<file path="config.mk">
export PLATFORM = asap7
export DESIGN_NAME = leve_burst_fetch_flat
export DESIGN_NICKNAME = d
export VERILOG_FILES = /design/src/rtl/leve_burst_fetch_if.sv /design/src/rtl/leve_burst_fetch.sv /design/src/flat_wrapper.sv
export SDC_FILE = /design/constraint.sdc
export NUM_CORES = 2
export LEC_CHECK = 0
export ABC_CLOCK_PERIOD_IN_PS = 1050
export BUFFER_PORTS_ARGS = -buffer_cell BUFx2_ASAP7_75t_R
export CAP_MARGIN = 20
export CELL_PAD_IN_SITES_DETAIL_PLACEMENT = 0
export CELL_PAD_IN_SITES_GLOBAL_PLACEMENT = 1
export CORE_MARGIN = 1.5
export CORE_UTILIZATION = 54
export CORNER = TC
export CTS_CLUSTER_SIZE = 20
export DETAILED_ROUTE_END_ITERATION = 7
export PLACE_DENSITY_LB_ADDON = 0.2
export SLEW_MARGIN = 20
export SYNTH_ARGS = -nofsm -noshare
export SYNTH_HDL_FRONTEND = slang
export SYNTH_SLANG_ARGS = --single-unit
</file>
<file path="constraint.sdc">
# times in ps, capacitances in fF
create_clock -name clk -period 1050 [get_ports clk]
set_clock_uncertainty 10 [all_clocks]
set_input_delay 52.5 -clock clk [delete_from_list [all_inputs] [get_ports clk]]
set_output_delay 52.5 -clock clk [all_outputs]
set_load 2 [all_outputs]
</file>
<file path="src/rtl/leve_burst_fetch_if.sv">
// AXI read address/data channel bundle used by leve_burst_fetch.
// master = read initiator side, slave = interconnect/memory side.
interface leve_burst_fetch_if #(
    parameter int ADDR_W = 32,
    parameter int DATA_W = 128
) ();
    logic              arvalid;
    logic              arready;
    logic [ADDR_W-1:0] araddr;
    logic [7:0]        arlen;
    logic [2:0]        arsize;
    logic [1:0]        arburst;
    logic              rvalid;
    logic              rready;
    logic [DATA_W-1:0] rdata;
    logic [1:0]        rresp;
    logic              rlast;

    modport master (
        output arvalid, araddr, arlen, arsize, arburst, rready,
        input  arready, rvalid, rdata, rresp, rlast
    );

    modport slave (
        input  arvalid, araddr, arlen, arsize, arburst, rready,
        output arready, rvalid, rdata, rresp, rlast
    );
endinterface

</file>
<file path="src/rtl/leve_burst_fetch.sv">
// AXI read initiator: fetches num_bursts fixed-length bursts into a credit-reserved beat FIFO.
// Define LEVE_FETCH_RLAST_CHECK_EN to build the per-burst beat counter and RLAST framing check.
module leve_burst_fetch #(
    parameter logic [31:0] BASE_ADDR  = 32'h8000_0000,
    parameter int          BURST_LEN  = 4,
    parameter int          BEAT_BYTES = 16,
    parameter int          MAX_OUTST  = 4,
    parameter bit          WRAP_MODE  = 1'b1,
    parameter int          DATA_W     = BEAT_BYTES * 8
) (
    input  logic                clk,
    input  logic                rst,
    leve_burst_fetch_if.master  rii,
    input  logic                start,
    input  logic                stop,
    input  logic [15:0]         num_bursts,
    output logic [DATA_W-1:0]   dout,
    output logic                dout_valid,
    input  logic                dout_ready,
    output logic                busy,
    output logic                done,
    output logic                err
);
    localparam int DEPTH = MAX_OUTST * BURST_LEN;
    localparam int PW    = (DEPTH > 1) ? $clog2(DEPTH) : 1;
    localparam int CW    = $clog2(DEPTH + 1);
    localparam int OW    = $clog2(MAX_OUTST + 1);

    localparam logic [31:0]   STRIDE   = 32'(BURST_LEN * BEAT_BYTES);
    localparam logic [CW-1:0] DEPTH_C  = CW'(DEPTH);
    localparam logic [CW-1:0] BLEN_C   = CW'(BURST_LEN);
    localparam logic [OW-1:0] MAXO_C   = OW'(MAX_OUTST);
    localparam logic [PW-1:0] LAST_PTR = PW'(DEPTH - 1);

    typedef enum logic [1:0] {IDLE, ISSUE, DRAIN} state_t;

    state_t            state;
    logic [15:0]       remaining;
    logic [31:0]       addr;
    logic [OW-1:0]     outstanding;
    logic [CW-1:0]     reserved;
    logic [CW-1:0]     count;
    logic [PW-1:0]     wr_ptr;
    logic [PW-1:0]     rd_ptr;
    logic              ar_valid;
    logic              stop_req;
    logic [DATA_W-1:0] mem [DEPTH];

    logic          ar_hs;
    logic          r_hs;
    logic          pop;
    logic          burst_end;
    logic          frame_err;
    logic [15:0]   rem_n;
    logic [OW-1:0] out_n;
    logic [CW-1:0] resv_n;
    logic [CW-1:0] cnt_n;
    logic [CW-1:0] free_n;
    logic          can_issue;
    logic          issue_done;

    assign ar_hs      = ar_valid && rii.arready;
    assign r_hs       = rii.rvalid && rii.rready;
    assign dout_valid = (count != '0);
    assign pop        = dout_valid && dout_ready;
    assign dout       = dout_valid ? mem[rd_ptr] : '0;
    assign busy       = (state != IDLE);

    assign rii.arvalid = ar_valid;
    assign rii.araddr  = addr;
    assign rii.arlen   = 8'(BURST_LEN - 1);
    assign rii.arsize  = 3'($clog2(BEAT_BYTES));
    assign rii.arburst = WRAP_MODE ? 2'b10 : 2'b01;
    assign rii.rready  = (outstanding != '0);

`ifdef LEVE_FETCH_RLAST_CHECK_EN
    localparam int BCW = (BURST_LEN > 1) ? $clog2(BURST_LEN) : 1;
    localparam logic [BCW-1:0] LAST_BEAT = BCW'(BURST_LEN - 1);

    logic [BCW-1:0] beat_cnt;

    // Burst boundaries come from the beat count; RLAST is only cross-checked against it.
    always_ff @(posedge clk or posedge rst) begin
        if (rst) begin
            beat_cnt <= '0;
        end else if (r_hs) begin
            beat_cnt <= (beat_cnt == LAST_BEAT) ? '0 : beat_cnt + BCW'(1);
        end
    end

    assign burst_end = r_hs && (beat_cnt == LAST_BEAT);
    assign frame_err = r_hs && (rii.rlast != (beat_cnt == LAST_BEAT));
`else
    assign burst_end = r_hs && rii.rlast;
    assign frame_err = 1'b0;
`endif

    // Post-cycle counter values, so ARVALID can stay high back-to-back when credits allow.
    always_comb begin
        rem_n      = remaining - 16'(ar_hs);
        out_n      = outstanding + OW'(ar_hs) - OW'(burst_end);
        resv_n     = reserved + (ar_hs ? BLEN_C : '0) - CW'(r_hs);
        cnt_n      = count + CW'(r_hs) - CW'(pop);
        free_n     = DEPTH_C - cnt_n - resv_n;
        can_issue  = (rem_n != '0) && (out_n < MAXO_C) && (free_n >= BLEN_C);
        issue_done = (!ar_valid || ar_hs) && (stop || stop_req || (rem_n == '0));
    end

    always_ff @(posedge clk) begin
        if (r_hs) begin
            mem[wr_ptr] <= rii.rdata;
        end
    end

    always_ff @(posedge clk or posedge rst) begin
        if (rst) begin
            state       <= IDLE;
            remaining   <= '0;
            addr        <= BASE_ADDR;
            outstanding <= '0;
            reserved    <= '0;
            count       <= '0;
            wr_ptr      <= '0;
            rd_ptr      <= '0;
            ar_valid    <= 1'b0;
            stop_req    <= 1'b0;
            done        <= 1'b0;
            err         <= 1'b0;
        end else begin
            outstanding <= out_n;
            reserved    <= resv_n;
            count       <= cnt_n;
            done        <= 1'b0;

            if (r_hs) begin
                wr_ptr <= (wr_ptr == LAST_PTR) ? '0 : wr_ptr + PW'(1);
            end
            if (pop) begin
                rd_ptr <= (rd_ptr == LAST_PTR) ? '0 : rd_ptr + PW'(1);
            end
            if (r_hs && ((rii.rresp != 2'b00) || frame_err)) begin
                err <= 1'b1;
            end
            if (ar_hs) begin
                addr      <= addr + STRIDE;
                remaining <= rem_n;
            end

            case (state)
                IDLE: begin
                    if (start) begin
                        err       <= 1'b0;
                        remaining <= num_bursts;
                        addr      <= BASE_ADDR;
                        stop_req  <= 1'b0;
                        if (num_bursts == '0) begin
                            done <= 1'b1;
                        end else begin
                            state    <= ISSUE;
                            ar_valid <= 1'b1;
                        end
                    end
                end
                ISSUE: begin
                    // A stop seen while ARVALID is pending is remembered until that handshake lands.
                    if (issue_done) begin
                        state    <= DRAIN;
                        ar_valid <= 1'b0;
                        stop_req <= 1'b0;
                    end else begin
                        ar_valid <= (ar_valid && !rii.arready) || can_issue;
                        if (stop) begin
                            stop_req <= 1'b1;
                        end
                    end
                end
                DRAIN: begin
                    if ((outstanding == '0) && (count == '0)) begin
                        state <= IDLE;
                        done  <= 1'b1;
                    end
                end
                default: begin
                    state    <= IDLE;
                    ar_valid <= 1'b0;
                end
            endcase
        end
    end
endmodule

</file>
<file path="src/flat_wrapper.sv">
// flat-port wrapper written by rule: the top's interface ports become plain ports
module leve_burst_fetch_flat 
#(
    parameter logic [31:0] BASE_ADDR  = 32'h8000_0000,
    parameter int          BURST_LEN  = 4,
    parameter int          BEAT_BYTES = 16,
    parameter int          MAX_OUTST  = 4,
    parameter bit          WRAP_MODE  = 1'b1,
    parameter int          DATA_W     = BEAT_BYTES * 8
)
  (clk, rst, start, stop, num_bursts, dout, dout_valid, dout_ready, busy, done, err, rii_arvalid, rii_araddr, rii_arlen, rii_arsize, rii_arburst, rii_rready, rii_arready, rii_rvalid, rii_rdata, rii_rresp, rii_rlast);
  leve_burst_fetch_if #(.ADDR_W(32), .DATA_W(DATA_W)) rii_i ();
  input  logic clk;
  input  logic rst;
  input  logic start;
  input  logic stop;
  input  logic [15:0] num_bursts;
  output logic [DATA_W-1:0] dout;
  output logic dout_valid;
  input  logic dout_ready;
  output logic busy;
  output logic done;
  output logic err;
  output wire logic [$bits(rii_i.arvalid)-1:0] rii_arvalid;
  output wire logic [$bits(rii_i.araddr)-1:0] rii_araddr;
  output wire logic [$bits(rii_i.arlen)-1:0] rii_arlen;
  output wire logic [$bits(rii_i.arsize)-1:0] rii_arsize;
  output wire logic [$bits(rii_i.arburst)-1:0] rii_arburst;
  output wire logic [$bits(rii_i.rready)-1:0] rii_rready;
  input wire logic [$bits(rii_i.arready)-1:0] rii_arready;
  input wire logic [$bits(rii_i.rvalid)-1:0] rii_rvalid;
  input wire logic [$bits(rii_i.rdata)-1:0] rii_rdata;
  input wire logic [$bits(rii_i.rresp)-1:0] rii_rresp;
  input wire logic [$bits(rii_i.rlast)-1:0] rii_rlast;
  assign rii_arvalid = rii_i.arvalid;
  assign rii_araddr = rii_i.araddr;
  assign rii_arlen = rii_i.arlen;
  assign rii_arsize = rii_i.arsize;
  assign rii_arburst = rii_i.arburst;
  assign rii_rready = rii_i.rready;
  assign rii_i.arready = rii_arready;
  assign rii_i.rvalid = rii_rvalid;
  assign rii_i.rdata = rii_rdata;
  assign rii_i.rresp = rii_rresp;
  assign rii_i.rlast = rii_rlast;
  leve_burst_fetch #(.BASE_ADDR(BASE_ADDR), .BURST_LEN(BURST_LEN), .BEAT_BYTES(BEAT_BYTES), .MAX_OUTST(MAX_OUTST), .WRAP_MODE(WRAP_MODE), .DATA_W(DATA_W)) u_core (.clk(clk), .rst(rst), .rii(rii_i), .start(start), .stop(stop), .num_bursts(num_bursts), .dout(dout), .dout_valid(dout_valid), .dout_ready(dout_ready), .busy(busy), .done(done), .err(err));
endmodule
</file>
==> flow_metrics.env <==
export IMPL_final_setup_worst_slack_ps=305.8
export IMPL_cts_sinks=2117
export IMPL_root_buffer="BUFx16f"
export IMPL_critPathLaunchType="register"
export IMPL_relSlewSlack=-0.4437
export IMPL_grt_max_degree=172
export IMPL_start_util=0.5427
export IMPL_ant_nets=0
export IMPL_async_flop_share=0.03259
export IMPL_gp_congestion=0.5454
export IMPL_avgSynthCellArea_sq_um=0.1282
export IMPL_power_internal_mw=9.527
export IMPL_ioPinCount=333
export IMPL_drt_pre_antenna_iters=5
export IMPL_fmax_ghz=1.344
export IMPL_p_leak_nw=1218
export IMPL_grt_pass1_wl_microns=48690
export IMPL_worstHoldPathCells=4
export IMPL_path_clk_slew_ps=17
export IMPL_total_power_mw=14.21
export IMPL_worstPathArrival_ps=682
export IMPL_final_nets=11382
export IMPL_die_h_microns=54.24
export IMPL_post_route_period_util=0.7088
export IMPL_die_area_sq_um=2942
export IMPL_slowest_delay_ps=91
export IMPL_worstSetupPathType="register to primary output"
export IMPL_drv_slew=44
export IMPL_drive_gt1_frac=0.2629
export IMPL_post_route_util=0.5757
export IMPL_violations="max-slew violations"
export IMPL_multi_input_area_sq_um=703.5
export IMPL_fin_crit_ps=744.2
export IMPL_reg2reg_depth=10
export IMPL_netlist_instances=11058
export IMPL_cts_tree="built"
export IMPL_irDropWorstVdd_mv=3.709
export IMPL_synth_yosys_seq_area_share=0.4397
export IMPL_vias=96351
export IMPL_synthToLayoutAreaGrowth_pct=6.088
export IMPL_wl_microns=32310
export IMPL_yosysTopAreaCellShare=0.4212
export IMPL_wl_m2_microns=13060
export IMPL_crit_fanout=167
export IMPL_m4_length_microns=2806
export IMPL_grt_overflow=0
export IMPL_p_comb_frac=0.465
export IMPL_synthFlopType="DFFHQNx1"
export IMPL_yosys_top_cells_area="DFFHQNx1 (42%), AO21x1 (18%), NOR2x1 (13%)"
export IMPL_hold_violations=0
export IMPL_yosysWarnings=1
export IMPL_clkLatencyLatePin_ps=111
export IMPL_core_area_sq_um=2612
export IMPL_wl_per_cell_microns=2.729
export IMPL_ys_types=35
export IMPL_path_cells="BUFx10 > BUFx10 > AND2x2 > AO21x1 > OA21x2 > OAI21x1 > OA211x2 > OA21x2 > BUFx2"
export IMPL_min_path_type="input port to register"
export IMPL_yosys_register_bits=2117
export IMPL_clockBufferDepth=3
export IMPL_dp_hpwl_microns=16990
export IMPL_clkPwrFrac=0.139
export IMPL_dp_slack_ps=462.1
export IMPL_holdWs_ps=17.39
export IMPL_nFillCells=13209
export IMPL_portBuffers=313
export IMPL_regArea_sq_um=623.4
export IMPL_p_sw_frac=0.3294
export IMPL_worstMarginPinSlew_ps=462.0
export IMPL_cap_viol_max_count=0
export IMPL_required_ps=988
export IMPL_numCtsBuffers=118
export IMPL_switchingPower_mw=4.681
export IMPL_setup_tns_final_ps=0
export IMPL_power_density_nw_per_um2=9448
export IMPL_syn_area_sq_um=1418
export IMPL_cp_end_kind="primary output"
export IMPL_post_synth_top_area_cell="DFFHQNx1"
export IMPL_wl_m3_microns=15900
export IMPL_seqPwrFrac=0.396
export IMPL_cts_setup_buffers=0
export IMPL_htree_levels=3
export IMPL_grtUsageTotal=0.1273
export IMPL_viasPerCell=8.138
export IMPL_diodes=0
export IMPL_die_w_microns=54.24
export IMPL_grt_pass1_vias=86959
export IMPL_drt_iter0_markers=2160
export IMPL_drc=0
export IMPL_placementRows=189
export IMPL_status="complete, but fails checks"
export IMPL_rsz0062_at_grt="false"
export IMPL_setup_viol=0
export IMPL_worst_path_max_delay_cell="BUFx10"
export IMPL_r2r_setup_slack_ps=424
-- kinds of logic (layout without fill, tap and decap cells) --
logic type,count (synthesis),after routing,share of synthesized area
simple gates,3258,3258,0.2017
other cells,2,88,0.00006171
flops,2117,2117,0.4397
xor+xnor,44,44,0.004978
compound gates,4272,4272,0.2890
fa+ha+maj,4,4,0.0005759
buf+inv,1361,1487,0.06401
-- per-stage QoR --
step / instance area [sq um] / std cells
floorplan: 1421 / 11144
global placement: 1399 / 11089
detailed placement: 1401 / 11092
CTS: 1497 / 11821
global route: 1504 / 11839
finish: 1504 / 11839
-- metal layers --
layer  vias to the layer above  GRT usage  part of all wire
M4                         441    0.01953             0.087
M2                       54146     0.3138              0.40
M1                       37007          -                 -
M3                        4757     0.2668              0.49
M5                           0    0.01661             0.017
M6                           0          0                 0
M7                           -          0                 0
-- worst max-delay path, delay by kind of cell, from the launching register on --
family	cells	cell delay, ps
buffers and inverters	3	160
DFF	1	75
AOI/OAI and AO/OA	5	114
and+or+nand+nor	1	64
-- layout make-up --
class,instances,share of cell area
clock buffer,164,0.03682
tap,569,0.01103
timing repair buffer,1020,0.05836
multi-input combinational,7578,0.4678
inverter,301,0.008880
tie,88,0.002559
clock inverter,2,0.0001357
sequential,2117,0.4145
-- flip-flops by register name (all words and copies together) (netlist names), 3 cells and up --
name	cells
u_core.mem	2048
u_core.rii.araddr	26
u_core.remaining	16
u_core.count	5
u_core.reserved	5
u_core.rd_ptr	4
u_core.wr_ptr	4
u_core.outstanding	3
-- placed cells by master, fill, tap and decap left out, types with 3 or more instances in the layout --
cell type	instances
TIELOx1	15
NAND2x1	278
OA21x2	402
DFFHQNx1	2048
OR2x2	11
BUFx2	904
XNOR2x2	39
TIEHIx1	73
NOR2x1	2054
AND4x1	8
FAx1	4
OR3x1	16
BUFx5	3
BUFx16f	13
NAND3x1	4
BUFx24	124
INVx1	296
OAI21x1	518
INVx4	4
AND2x2	811
XOR2x2	5
OR5x1	5
DFFASRHQNx1	69
BUFx3	58
BUFx6f	43
AND3x1	56
OA211x2	500
BUFx10	28
AO21x1	2844
BUFx4f	10
OR4x1	10
-- repair_timing --
item / in CTS / in global routing
hold endpoints to repair: 2156 / 0
hold buffers: 563 / 0
resized for setup: 0 / 0
-- cells in the mapped netlist (8+ instances only) --
| cell | count |
|---|---|
| OA211x2 | 500 |
| NAND2x1 | 278 |
| AND3x1 | 56 |
| INVx1 | 301 |
| BUFx2 | 1050 |
| XNOR2x2 | 39 |
| OAI21x1 | 518 |
| AO21x1 | 2844 |
| DFFASRHQNx1 | 69 |
| OR3x1 | 16 |
| AND4x1 | 8 |
| AND2x2 | 811 |
| OA21x2 | 402 |
| BUFx4 | 9 |
| OR2x2 | 11 |
| NOR2x1 | 2054 |
| OR4x1 | 10 |
| DFFHQNx1 | 2048 |
-- worst paths after layout --
check                                 startpoint                    end
setup / recovery                u_core.rd_ptr[0]               dout[47]
hold / removal                     rii_rdata[23]     u_core.mem[15][23]
setup reg to reg           u_core.outstanding[1]      u_core.mem[8][55]
hold reg to reg                u_core.mem[0][46]      u_core.mem[0][46]
max in group asynchronous                    rst  u_core.rii.araddr[31]
min in group asynchronous                    rst  u_core.rii.araddr[28]
-- power groups by stage --
stage | combinational [mW] | sequential (mW) | clock (mW)
global placement | 6.40 | 5.68 | 0
detailed placement | 6.43 | 5.70 | 0
finish | 6.61 | 5.62 | 1.98
CTS | 6.59 | 5.62 | 1.99
floorplan | 5.67 | 5.61 | 0
global route | 6.93 | 5.69 | 2.06
Note: power is estimated with default switching activity, not from simulation.
